<file path="src/rtl/mpsram_port_ctrl.sv">
// Multi-port SRAM port controller.
// Write ports pass straight through to the memory. Each read port has a
// 3-deep response FIFO with credit-based flow control. A one-shot INIT
// sequence writes INIT_VAL to every word through write port 0 while all
// request ports are held off.

// Per-read-port lane: credit counter, one-cycle memory latency tracker and
// a 3-entry response FIFO.
module mpsram_rd_lane #(
    parameter int W = 32,
    parameter int A = 3
) (
    input  logic         clk,
    input  logic         rst,
    input  logic         accept_en_i,
    input  logic         req_vld_i,
    input  logic [A-1:0] req_addr_i,
    output logic         req_rdy_o,
    output logic         rsp_vld_o,
    output logic [W-1:0] rsp_data_o,
    input  logic         rsp_rdy_i,
    output logic         mem_ren_o,
    output logic [A-1:0] mem_raddr_o,
    input  logic [W-1:0] mem_rdata_i
);
    logic [1:0]   credit_q, credit_d;
    logic [1:0]   cnt_q, cnt_d;
    logic [1:0]   wptr_q, rptr_q;
    logic         pend_q;
    logic [W-1:0] fifo_q [3];
    logic         req_hs, push, pop;

    function automatic logic [1:0] ptr_inc(input logic [1:0] p);
        return (p == 2'd2) ? 2'd0 : p + 2'd1;
    endfunction

    // Credits cover in-flight plus buffered reads, so the FIFO cannot overflow.
    assign req_rdy_o   = accept_en_i & (credit_q != 2'd3);
    assign req_hs      = req_vld_i & req_rdy_o;
    assign mem_ren_o   = req_hs;
    assign mem_raddr_o = req_addr_i;
    assign push        = pend_q;
    assign rsp_vld_o   = (cnt_q != 2'd0);
    assign rsp_data_o  = fifo_q[rptr_q];
    assign pop         = rsp_vld_o & rsp_rdy_i;

    // Credit and occupancy next-state; simultaneous inc/dec cancel out.
    always_comb begin
        credit_d = credit_q;
        cnt_d    = cnt_q;
        case ({req_hs, pop})
            2'b10:   credit_d = credit_q + 2'd1;
            2'b01:   credit_d = credit_q - 2'd1;
            default: credit_d = credit_q;
        endcase
        case ({push, pop})
            2'b10:   cnt_d = cnt_q + 2'd1;
            2'b01:   cnt_d = cnt_q - 2'd1;
            default: cnt_d = cnt_q;
        endcase
    end

    // Control state; reset drops any read still in flight.
    always_ff @(posedge clk or negedge rst) begin
        if (!rst) begin
            credit_q <= 2'd0;
            cnt_q    <= 2'd0;
            wptr_q   <= 2'd0;
            rptr_q   <= 2'd0;
            pend_q   <= 1'b0;
        end else begin
            credit_q <= credit_d;
            cnt_q    <= cnt_d;
            pend_q   <= req_hs;
            if (push) wptr_q <= ptr_inc(wptr_q);
            if (pop)  rptr_q <= ptr_inc(rptr_q);
        end
    end

    // FIFO storage captures memory data the cycle after the read enable.
    always_ff @(posedge clk) begin
        if (push) fifo_q[wptr_q] <= mem_rdata_i;
    end
endmodule

module mpsram_port_ctrl #(
    parameter int             NUM_W    = 1,
    parameter int             NUM_R    = 1,
    parameter int             W        = 32,
    parameter int             N        = 8,
    parameter logic [W-1:0]   INIT_VAL = '0,
    localparam int            A        = $clog2(N)
) (
    input  logic               clk,
    input  logic               rst,
    input  logic [NUM_R-1:0]   rd_req_vld,
    input  logic [NUM_R*A-1:0] rd_req_addr,
    output logic [NUM_R-1:0]   rd_req_rdy,
    output logic [NUM_R-1:0]   rd_rsp_vld,
    output logic [NUM_R*W-1:0] rd_rsp_data,
    input  logic [NUM_R-1:0]   rd_rsp_rdy,
    input  logic [NUM_W-1:0]   wr_req_vld,
    input  logic [NUM_W*A-1:0] wr_req_addr,
    input  logic [NUM_W*W-1:0] wr_req_data,
    output logic [NUM_W-1:0]   wr_req_rdy,
    output logic [NUM_R-1:0]   mem_ren,
    output logic [NUM_R*A-1:0] mem_raddr,
    input  logic [NUM_R*W-1:0] mem_rdata,
    output logic [NUM_W-1:0]   mem_wen,
    output logic [NUM_W*A-1:0] mem_waddr,
    output logic [NUM_W*W-1:0] mem_wdata,
    input  logic               init,
    output logic               busy_w
);
    typedef enum logic {ST_IDLE, ST_INIT} state_t;

    state_t       state_q, state_d;
    logic [A-1:0] cnt_q, cnt_d;
    logic         accept_en;

    // Requests are accepted only in IDLE and never while reset is held.
    assign busy_w    = (state_q == ST_INIT);
    assign accept_en = rst & (state_q == ST_IDLE);

    // FSM next state; init is ignored once the sequence is running.
    always_comb begin
        state_d = state_q;
        cnt_d   = cnt_q;
        case (state_q)
            ST_IDLE: begin
                if (init) begin
                    state_d = ST_INIT;
                    cnt_d   = '0;
                end
            end
            ST_INIT: begin
                if (cnt_q == A'(N - 1)) begin
                    state_d = ST_IDLE;
                    cnt_d   = '0;
                end else begin
                    cnt_d = cnt_q + A'(1);
                end
            end
            default: state_d = ST_IDLE;
        endcase
    end

    // FSM state register; reset aborts any running init sequence.
    always_ff @(posedge clk or negedge rst) begin
        if (!rst) begin
            state_q <= ST_IDLE;
            cnt_q   <= '0;
        end else begin
            state_q <= state_d;
            cnt_q   <= cnt_d;
        end
    end

    // Write path: pass-through in IDLE, port 0 owned by the init sweep in INIT.
    always_comb begin
        mem_wen    = '0;
        mem_waddr  = wr_req_addr;
        mem_wdata  = wr_req_data;
        wr_req_rdy = '0;
        if (busy_w) begin
            mem_wen[0]      = 1'b1;
            mem_waddr[0+:A] = cnt_q;
            mem_wdata[0+:W] = INIT_VAL;
        end else if (accept_en) begin
            wr_req_rdy = '1;
            mem_wen    = wr_req_vld;
        end
    end

    for (genvar r = 0; r < NUM_R; r++) begin : g_rd
        mpsram_rd_lane #(.W(W), .A(A)) u_lane (
            .clk         (clk),
            .rst         (rst),
            .accept_en_i (accept_en),
            .req_vld_i   (rd_req_vld[r]),
            .req_addr_i  (rd_req_addr[r*A +: A]),
            .req_rdy_o   (rd_req_rdy[r]),
            .rsp_vld_o   (rd_rsp_vld[r]),
            .rsp_data_o  (rd_rsp_data[r*W +: W]),
            .rsp_rdy_i   (rd_rsp_rdy[r]),
            .mem_ren_o   (mem_ren[r]),
            .mem_raddr_o (mem_raddr[r*A +: A]),
            .mem_rdata_i (mem_rdata[r*W +: W])
        );
    end
endmodule
</file>
<file path="config.mk">
export PLATFORM = ihp-sg13g2
export DESIGN_NAME = mpsram_port_ctrl
export DESIGN_NICKNAME = d
export VERILOG_FILES = /design/src/rtl/mpsram_port_ctrl.sv
export SDC_FILE = /design/constraint.sdc
export NUM_CORES = 1
export LEC_CHECK = 0
export BUFFER_PORTS_ARGS = -buffer_cell sg13g2_buf_2
export CAP_MARGIN = 5
export CORE_MARGIN = 20
export CORE_UTILIZATION = 54
export DETAILED_ROUTE_END_ITERATION = 12
export GPL_ROUTABILITY_DRIVEN = 0
export PLACE_DENSITY = 0.83
export REMOVE_ABC_BUFFERS = 1
export SYNTH_ARGS = -nofsm -noshare
export SYNTH_HDL_FRONTEND = slang
export SYNTH_HIERARCHICAL = 1
export SYNTH_SLANG_ARGS = --single-unit
</file>
<file path="constraint.sdc">
create_clock -name clk -period 1.15 [get_ports clk]
set_input_delay 0.23 -clock clk [delete_from_list [all_inputs] [get_ports clk]]
set_output_delay 0.23 -clock clk [all_outputs]
set_load 0.005 [all_outputs]
</file>
==> qor.yml, run 1 <==
outcome:
  outcome: "complete, but fails checks"
  violations: "max-fanout violations, negative setup slack"
sta:
  fin_worst_skew_ns: 0.00609
  layout_worst_path_cycle_share_pct: 113
  max-slew-margin-rel_pct: 88.0
  hold-worst-slack_ns: 0.0964
  finalHoldViolCount: 0
  final_period_minus_worst_setup_slack_ns: 1.30
  setup_slack_ns: -0.147
  worst-slew-pin-transition_ns: 0.300
  drv_slew: 0
  drv_fanout: 1
  timing.final.setup_violations: 56
  setup_repair_after_global_routing_missed_its_margin: "yes"
  max_freq_ghz: 0.771
synthesis:
  share_of_the_synthesized_area_in_compound_gates_ao_oa_aoi_oai_pct: 7.04
  postSynthRegisterBits: 109
  synth_comb_area_leader: "multiplexers"
  mappedNetlistArea_sq_um: 9630
  synth.distinct_cells: 29
  synth.avg_cell_area_sq_um: 21.2
  synth_top_cell_area_share_pct: 55.4
  synth_seq_area_share_pct: 55.4
  synth_area_leaders: "dfrbpq_1 55%, mux2_1 19%, nor2b_1 6.2%"
  post-synth-top-area-cell: "dfrbpq_1"
  yosysWarnings: 4
  synthMuxAreaShare_pct: 19.0
  syn-instance-count: 455
  synthSimpleGateAreaFrac_pct: 11.3
  synth_xor_xnor_area_share_pct: 0.753
clock_tree:
  tritoncts.num_buffers: 17
  cts.clk_slew.worst_paths_ns: 0.04
  sink_count: 109
  clockRootBuffer: "buf_4"
  cts.path.max_buffers: 2
  cts-htree-levels: 4
  clkLatencyLatePin_ns: 0.34
  cts_hold_repair.buffers: 0
  tritoncts: "built"
floorplan:
  total_number_of_tap_cells: 0
  die_height_um: 174
  design.die.area_sq_um: 30100
  io_pins: 152
  std_cell_rows: 34
  floorplan.initialDensity_pct: 56.4
  fp.dieW_um: 174
  coreArea_sq_um: 17100
worst_setup_path:
  timing.rr.start: "g_rd[0].u_lane/pend_q$_DFF_PN0_"
  first_element_of_the_critical_path: "g_rd[0].u_lane/rptr_q[0]$_DFFE_PN0P_"
  worst_setup_path_end_kind: "primary output"
  path_buf_inv: 3
  worst_path_largest_cell_delay_ns: 0.22
  critPathArrivalTime_ns: 1.07
  critPathKind: "reg -> out"
  setup.worst_path.start_class: "flip-flop"
  crit_required_ns: 0.92
  critical_path.max_fanout: 7
  worst_path_cell_with_the_longest_stage_delay: "dfrbpq_2"
  timing.critical_path.max_delay_family: "buffers and inverters"
  crit_path_cell_trace: "buf_8 > buf_16 > nor2b_2 > a21oi_2 > o21ai_1 > buf_2"
pwr:
  power.combinational.fraction_pct: 36.0
  power_leakage_nw: 375
  powerDensity_nw_per_um2: 1200
  clkPwrFrac_pct: 12.4
  power.share.switching_pct: 23.7
  vdd.ir_drop.worst_uv: 17200
  netSwitchingPower_mw: 3.69
  power_frac_seq_pct: 51.7
  cellInternalPower_mw: 11.9
min_path:
  min-delay-start: "mem_rdata[10]"
  timing.hold.worst.class: "in -> reg"
grt:
  vias_in_the_first_global_route: 4230
  grt_remaining_overflow: 0
  wire_length_of_the_first_global_routing_pass_mm: 29.5
  grt_start_max_net_pins: 17
  antenna_found_initial: 0
  grt.total_usage_pct: 8.58
cells_and_area:
  non_filler_cell_area_final_sq_um: 13000
  share_of_layout_cells_above_drive_strength_1_pct: 36.7
  finish.utilization_pct: 75.9
  syn2layout_area_growth_pct: 34.7
  count_of_antenna_diodes_in_the_layout: 0
  layout.cells.non_filler: 746
  final_nets: 821
place:
  detailedPlace.worstSlack_ns: 0.0771
  placement.io_buffers: 145
  placed_cell_area_sq_um: 11600
  dpl.cell_count: 710
  hpwl_detailed_mm: 15.1
routing:
  firstDrtPassIters: 4
  residual_drc_count: 0
  ant_nets: 0
  detail_route.vias_per_cell: 5.30
  post_drt_wl_per_cell_um: 27.0
  detailroute.via_count: 3955
  detail_route.wirelength_mm: 20.1
  dr.first_iter.drc_count: 157
run:
  timing.max_cap.violations: 0
## registers in the layout, summed over array words and instances, names as in the netlist
name	cells
g_rd.u_lane/wptr_q	2
g_rd.u_lane/fifo_q	96
g_rd.u_lane/cnt_q	2
g_rd.u_lane/credit_q	2
g_rd.u_lane/pend_q	1
busy_w	1
g_rd.u_lane/rptr_q	2
cnt_q	3
## cell type report
type	instances	area (sq um)
clock buffer	17	392
timing repair buffer	212	2600
multi-input combinational	305	3900
fill	677	4110
clock inverter	3	16.3
sequential	109	5350
tie	96	697
inverter	4	21.8
## stage by stage
| step | TNS (ns) | total power, mW |
|---|---|---|
| 2_1_floorplan | -36.27 | 10.2 |
| 3_3_place_gp | 0 | 12.0 |
| 3_5_place_dp | 0 | 12.2 |
| 4_1_cts | -4.38 | 15.1 |
| 5_1_grt | -8.07 | 16.3 |
| 6_report | -3.58 | 15.6 |
## power by group through the flow
stage / logic (mW) / clock network [mW] / registers [mW]
3_3_place_gp: 4.03 / 0 / 7.98
6_report: 5.61 / 1.93 / 8.05
2_1_floorplan: 2.11 / 0 / 8.08
4_1_cts: 5.07 / 1.97 / 8.04
3_5_place_dp: 4.16 / 0 / 8.06
5_1_grt: 6.03 / 2.07 / 8.18
## worst register-to-register path: cells and delay by family (launching register included)
| kind | cells | stage delay [ns] |
|---|---|---|
| buf+inv | 1 | 0.17 |
| flops | 1 | 0.18 |
| mux | 1 | 0.16 |
| simple gates | 2 | 0.41 |
## cells by family (layout without fill, tap and decap cells)
group,after synthesis,after routing
compound gates,74,74
xor+xnor,5,5
buf+inv,40,236
flops,109,109
mux,101,101
other cells,1,96
simple gates,125,125
## timing repair
action	CTS	global route
gates cloned	0	0
resized for setup	74	49
pin swaps	13	23
endpoints found under the setup margin	53	87
setup buffers	9	7
## per-layer routing
layer   wire length, um  share of wire [%]  global-route usage, %
Metal5                0                  0                      0
Metal4              383                1.9                  0.194
Metal3             9110                 45                   14.1
Metal2            10600                 53                   20.9
## synth_stat cells, drive strengths merged
library cell / number
or4: 1
tiehi: 1
nand2: 37
dfrbpq: 109
mux2: 101
and2: 4
nand4: 2
xor2: 2
buf: 36
nand3: 3
xnor2: 3
a21oi: 34
and4: 1
nand2b: 4
nor2b: 68
inv: 4
o21ai: 38
a21o: 2
nor2: 2
nor3: 1
nand3b: 1
or2: 1
## worst paths after layout
kind / end / slack, ns / depth (start not counted)
hold reg to reg: g_rd[0].u_lane/fifo_q[0][0]$_DFFE_PP_ / 0.32 / 1
min in group asynchronous: busy_w$_DFF_PN0_ / 0.29 / 2
max in group asynchronous: g_rd[0].u_lane/rptr_q[1]$_DFFE_PN0P_ / 0.56 / 3
hold / removal: g_rd[0].u_lane/fifo_q[0][10]$_DFFE_PP_ / 0.1 / 2
setup reg to reg: g_rd[0].u_lane/fifo_q[0][4]$_DFFE_PP_ / 0.10 / 4
setup / recovery: rd_rsp_data[12] / -0.15 / 6
## cell usage in the layout, fill, tap and decap left out
cell type,count
and4_1,1
a21oi_2,13
nand2_2,1
and2_2,1
nand2_1,36
nor2b_1,24
xor2_1,2
o21ai_1,38
buf_1,18
xnor2_1,3
buf_8,38
nand3_1,3
dfrbpq_2,3
buf_16,10
nand2b_1,4
and2_1,3
or4_1,1
tiehi,96
inv_1,7
a21o_1,2
mux2_2,1
nand3b_1,1
buf_4,6
mux2_1,100
dfrbpq_1,106
nor2_1,2
or2_1,1
nand4_1,2
nor3_1,1
buf_2,157
a21oi_1,21
nor2b_2,44
(Power assumes the default switching activity.)
==> run 2: changes to the inputs <==
- CORE_ASPECT_RATIO: default -> 1.25
- SKIP_CTS_REPAIR_TIMING: default -> 1
- clock period: 1.15 -> 1.2 ns (I/O delays scaled with it)
==> run 2 against run 1 <==
Net effect: the run still ends with max-fanout violations, negative setup slack unresolved; global-route usage decreased by 0.41 points; via count is 1.3% lower; die area grew 0.22%; total power fell by 2.4%; critical path depth is the same; sequential share of layout area grew 0.92 points; routed wire length decreased by 6.0%; sequential power shrank 4.3%; worst hold slack improved by 0.057 ns; count of clock-buffer cells in the layout is the same; final cell count down 0.94%; critical path type unchanged; largest power group unchanged; highest routed layer unchanged.
==> qor.yml, run 2 (same netlist as run 1, synthesis figures left out) <==
cells_and_area:
  final_nets: 814
  finish.utilization_pct: 74.2
  non_filler_cell_area_final_sq_um: 12700
  layout_top_registers: "g_rd.u_lane/fifo_q: 96 flops, cnt_q: 3 flops"
  top_register: "g_rd.u_lane/fifo_q"
  fill_cells: 720
  largest_register_ff_count: 96
  layout.cells.non_filler: 739
  syn2layout_area_growth_pct: 31.7
  mostFrequentLayoutCell: "buf_2"
  mostFrequentLayoutCells: "161 x buf_2, 107 x dfrbpq_1, 100 x mux2_1"
  count_of_antenna_diodes_in_the_layout: 0
  share_of_layout_cells_above_drive_strength_1_pct: 31.3
sta:
  hold-worst-slack_ns: 0.153
  finalHoldViolCount: 0
  worst-slew-pin-transition_ns: 0.437
  setup_slack_ns: -0.0412
  max_freq_ghz: 0.806
  fin_worst_skew_ns: 0.00541
  max-slew-margin-rel_pct: 82.6
  layout_worst_path_cycle_share_pct: 103
  drv_slew: 0
  timing.final.setup_violations: 21
  drv_fanout: 1
  setup_repair_after_global_routing_missed_its_margin: "yes"
  final_period_minus_worst_setup_slack_ns: 1.24
grt:
  busiest_layer: "Metal2"
  global_route_track_usage_on_metal4_pct: 0
  wire_length_of_the_first_global_routing_pass_mm: 27.8
  metal3_usage_pct: 13.4
  grt_remaining_overflow: 0
  antenna_found_initial: 0
  grt_start_max_net_pins: 17
  grt.total_usage_pct: 8.18
  vias_in_the_first_global_route: 4114
  metal2_usage_pct: 20.0
min_path:
  holdPathStages: 2
  timing.hold.worst.class: "in -> reg"
  min-delay-start: "mem_rdata[8]"
  holdPathEnd: "g_rd[0].u_lane/fifo_q[0][8]$_DFFE_PP_"
worst_setup_path:
  critical_path.max_fanout: 8
  timing.rr.end: "g_rd[0].u_lane/fifo_q[0][12]$_DFFE_PP_"
  critPathArrivalTime_ns: 1.00
  worst_setup_path_end_kind: "primary output"
  setup.worst_path.start_class: "flip-flop"
  timing.rr.start: "g_rd[0].u_lane/pend_q$_DFF_PN0_"
  crit_required_ns: 0.96
  critPathKind: "reg -> out"
  worst-r2r-cell-count: 5
  regToRegSetupSlack_ns: 0.11
clock_tree:
  sink_count: 109
  cts.clk_slew.worst_paths_ns: 0.03
  tritoncts: "built"
  cts.path.max_buffers: 2
  cts-htree-levels: 4
  tritoncts.num_buffers: 17
  clockRootBuffer: "buf_8"
  clkLatencyLatePin_ns: 0.30
run:
  timing.max_cap.violations: 0
routing:
  detailroute.via_count: 3903
  ant_nets: 0
  wirelength_metal2_mm: 10.3
  firstDrtPassIters: 4
  detail_route.vias_per_cell: 5.28
  detail_route.wirelength_mm: 18.9
  detailroute.wirelength.metal4_um: 195
  residual_drc_count: 0
  dr.first_iter.drc_count: 169
  dr_wl_metal3_mm: 8.47
  post_drt_wl_per_cell_um: 25.6
outcome:
  outcome: "complete, but fails checks"
  violations: "max-fanout violations, negative setup slack"
place:
  dpl.cell_count: 714
  hpwl_detailed_mm: 15.0
  placed_cell_area_sq_um: 11500
  placement.io_buffers: 145
floorplan:
  floorplan.initialDensity_pct: 56.3
  std_cell_rows: 38
  coreArea_sq_um: 17100
  design.die.area_sq_um: 30200
  io_pins: 152
  die_height_um: 189
  fp.dieW_um: 159
  total_number_of_tap_cells: 0
pwr:
  powerDensity_nw_per_um2: 1200
  vdd.ir_drop.worst_uv: 22700
  report.power.total_mw: 15.2
  power_leakage_nw: 381
-- run 2: cell types whose count changed in the layout (fill, tap and decap cells not counted), sizes merged --
| cell | change |
|---|---|
| buf | -7 |
-- run 2: layer usage --
metal / vias up / share of wire, %
Metal5: - / 0
Metal2: 1749 / 54
Metal3: 40 / 45
Metal4: 0 / 1.0
Metal1: 2114 / -
-- run 2: report_power, final --
| part | total, mW | internal (mW) | switching [mW] |
|---|---|---|---|
| Clock | 3.00 | 2.00 | 0.994 |
| Combinational | 4.51 | 2.67 | 1.84 |
| Sequential | 7.70 | 7.06 | 0.637 |
| Total | 15.2 | 11.7 | 3.47 |
-- run 2: stage by stage --
step | setup TNS, ns | setup slack [ns]
3_5_place_dp | 0 | 0.111
4_1_cts | -5.10 | -0.144
6_report | -0.269 | -0.0412
2_1_floorplan | -30.05 | -0.503
3_3_place_gp | 0 | 0.149
5_1_grt | -2.32 | -0.106
-- run 2: worst max path at each step --
stage                                          from  slack (ns)                                      to  cells past startpoint
2_1_floorplan       g_rd[0].u_lane/pend_q$_DFF_PN0_       -0.50   g_rd[0].u_lane/fifo_q[2][0]$_DFFE_PP_                      2
5_1_grt        g_rd[0].u_lane/rptr_q[0]$_DFFE_PN0P_       -0.11                         rd_rsp_data[14]                      4
3_5_place_dp        g_rd[0].u_lane/pend_q$_DFF_PN0_        0.11  g_rd[0].u_lane/fifo_q[0][24]$_DFFE_PP_                      5
3_3_place_gp        g_rd[0].u_lane/pend_q$_DFF_PN0_        0.15  g_rd[0].u_lane/fifo_q[0][24]$_DFFE_PP_                      5
6_report       g_rd[0].u_lane/rptr_q[0]$_DFFE_PN0P_       -0.04                         rd_rsp_data[31]                      6
4_1_cts        g_rd[0].u_lane/rptr_q[0]$_DFFE_PN0P_       -0.14                         rd_rsp_data[31]                      6
-- run 2: critical path: stages, from the launching register on --
cell      delay (ns)
dfrbpq_2        0.21
buf_8           0.10
buf_16          0.08
nor2b_2         0.06
a21oi_1         0.05
o21ai_1         0.11
buf_2           0.10
-- run 2: layout make-up --
cell class	count	area, sq um	area share (%)
clock buffers	17	749	5.91
clock inverters	3	16.3	0.129
inverters	4	21.8	0.172
multi-input cells	305	3800	30.0
flip-flops and latches	109	5340	42.1
tie cells	96	697	5.49
repair buffers	205	2060	16.2
==> run 3: changes to the inputs <==
- CTS_CLUSTER_SIZE: default -> 5
- TNS_END_PERCENT: default -> 1
==> run 3 against run 2 <==
Net effect: the flow still finishes with violations (max-fanout violations, negative setup slack); clock skew about the same; worst hold slack worse by 0.00088 ns; via count down 1.1%; critical path depth unchanged; non-clock buffer count down 5; final cell count down 0.68%; utilization down 0.79 points.
==> qor.yml, run 3 (same netlist as run 1, synthesis figures left out) <==
routing:
  ant_nets: 0
  detailroute.via_count: 3859
  post_drt_wl_per_cell_um: 25.3
  detail_route.wirelength_mm: 18.6
  firstDrtPassIters: 4
  dr.first_iter.drc_count: 182
  detail_route.vias_per_cell: 5.26
  residual_drc_count: 0
clock_tree:
  clkLatencyLatePin_ns: 0.30
  tritoncts.num_buffers: 17
  cts.path.max_buffers: 2
  tritoncts: "built"
  cts.clk_slew.worst_paths_ns: 0.03
  sink_count: 109
  clockRootBuffer: "buf_8"
  cts-htree-levels: 4
worst_setup_path:
  cell_depth_of_the_worst_setup_path: 6
  crit_path_cell_trace: "buf_8 > buf_2 > nor2b_1 > a21oi_1 > o21ai_1 > buf_2"
  worst_path_cell_with_the_longest_stage_delay: "dfrbpq_2"
  critPathArrivalTime_ns: 0.98
  worst_path_largest_cell_delay_ns: 0.20
  worstSetupEndpoint: "rd_rsp_data[9]"
  crit_required_ns: 0.96
  critical_path.max_fanout: 8
  cpMostUsedCell: "buf_2"
  worst-r2r-cell-count: 5
  critPathKind: "reg -> out"
  timing.rr.end: "g_rd[0].u_lane/fifo_q[0][12]$_DFFE_PP_"
  setup.worst_path.start_class: "flip-flop"
  timing.rr.start: "g_rd[0].u_lane/pend_q$_DFF_PN0_"
  first_element_of_the_critical_path: "g_rd[0].u_lane/rptr_q[0]$_DFFE_PN0P_"
  regToRegSetupSlack_ns: 0.11
  path_buf_inv: 3
  worst_setup_path_end_kind: "primary output"
  timing.critical_path.max_delay_family: "buffers and inverters"
sta:
  max-slew-margin-rel_pct: 82.6
  max_freq_ghz: 0.818
  drv_fanout: 1
  finalHoldViolCount: 0
  timing.final.setup_violations: 14
  fin_worst_skew_ns: 0.00563
  setup_repair_after_global_routing_missed_its_margin: "yes"
  drv_slew: 0
  final_period_minus_worst_setup_slack_ns: 1.22
  worst-slew-pin-transition_ns: 0.437
  layout_worst_path_cycle_share_pct: 102
  setup_slack_ns: -0.0223
floorplan:
  io_pins: 152
  die_height_um: 189
  coreArea_sq_um: 17100
  total_number_of_tap_cells: 0
  floorplan.initialDensity_pct: 56.3
  std_cell_rows: 38
  fp.dieW_um: 159
  design.die.area_sq_um: 30200
place:
  placed_cell_area_sq_um: 11500
  hpwl_detailed_mm: 15.0
  placement.io_buffers: 145
cells_and_area:
  layout_top_registers: "g_rd.u_lane/fifo_q: 96 flops, cnt_q: 3 flops"
  top_register: "g_rd.u_lane/fifo_q"
  register_area_sq_um: 5340
  syn2layout_area_growth_pct: 30.3
  multi_input_comb_area_sq_um: 3750
  mostFrequentLayoutCell: "buf_2"
  count_of_antenna_diodes_in_the_layout: 0
  largest_register_ff_count: 96
  share_of_layout_cells_above_drive_strength_1_pct: 29.4
  final_nets: 809
  fill_cells: 729
  non_filler_cell_area_final_sq_um: 12600
  mostFrequentLayoutCells: "160 x buf_2, 107 x dfrbpq_1, 100 x mux2_1"
grt:
  antenna_found_initial: 0
  grt_remaining_overflow: 0
  grt.total_usage_pct: 8.18
  grt_start_max_net_pins: 17
  vias_in_the_first_global_route: 4114
  wire_length_of_the_first_global_routing_pass_mm: 27.8
pwr:
  power_leakage_nw: 387
  report.power.total_mw: 15.0
  powerDensity_nw_per_um2: 1190
  vdd.ir_drop.worst_uv: 22900
min_path:
  timing.hold.worst.class: "in -> reg"
outcome:
  violations: "max-fanout violations, negative setup slack"
  outcome: "complete, but fails checks"
run:
  timing.max_cap.violations: 0
==> run 3: changes by cell type in the layout (fill, tap and decap cells not counted), sizes merged <==
cell	before	now
buf	222	217
==> run 3: area by class of cell <==
class / count / area share, %
clock inverters: 3 / 0.130
inverters: 4 / 0.173
flip-flops and latches: 109 / 42.6
clock buffers: 17 / 5.97
tie cells: 96 / 5.55
multi-input cells: 305 / 29.8
repair buffers: 200 / 15.8
==> run 3: worst min path at each step <==
stage / start / to / cells after the start
6_report: mem_rdata[8] / g_rd[0].u_lane/fifo_q[0][8]$_DFFE_PP_ / 2
5_1_grt: mem_rdata[14] / g_rd[0].u_lane/fifo_q[0][14]$_DFFE_PP_ / 2
4_1_cts: mem_rdata[10] / g_rd[0].u_lane/fifo_q[1][10]$_DFFE_PP_ / 2
3_5_place_dp: g_rd[0].u_lane/fifo_q[0][1]$_DFFE_PP_ / g_rd[0].u_lane/fifo_q[0][1]$_DFFE_PP_ / 1
3_3_place_gp: g_rd[0].u_lane/cnt_q[1]$_DFFE_PN0P_ / g_rd[0].u_lane/cnt_q[1]$_DFFE_PN0P_ / 2
2_1_floorplan: cnt_q[2]$_DFFE_PN0P_ / cnt_q[2]$_DFFE_PN0P_ / 2
==> run 3: through the flow <==
step | instances | hold slack (ns) | worst slack [ns] | setup TNS [ns] | utilization (%)
floorplan | 514 | 0.291 | -0.503 | -30.05 | -
global route | 734 | 0.129 | -0.0990 | -2.15 | 73.4
CTS | 734 | 0.135 | -0.144 | -5.10 | 72.0
detailed placement | 714 | 0.307 | 0.111 | 0 | 67.5
finish | 734 | 0.152 | -0.0223 | -0.132 | 73.4
global placement | 714 | 0.303 | 0.149 | 0 | 67.5
==> run 3: metal layers <==
layer / wire, um / GRT usage [%]
Metal2: 10000 / 20.0
Metal3: 8360 / 13.4
Metal4: 179 / 0
Metal5: 0 / 0
==> run 3: power breakdown <==
part	switching [mW]	internal, mW	total [mW]
Combinational	1.76	2.53	4.29
Sequential	0.632	7.06	7.69
Clock	0.993	2.00	3.00
Total	3.39	11.6	15.0
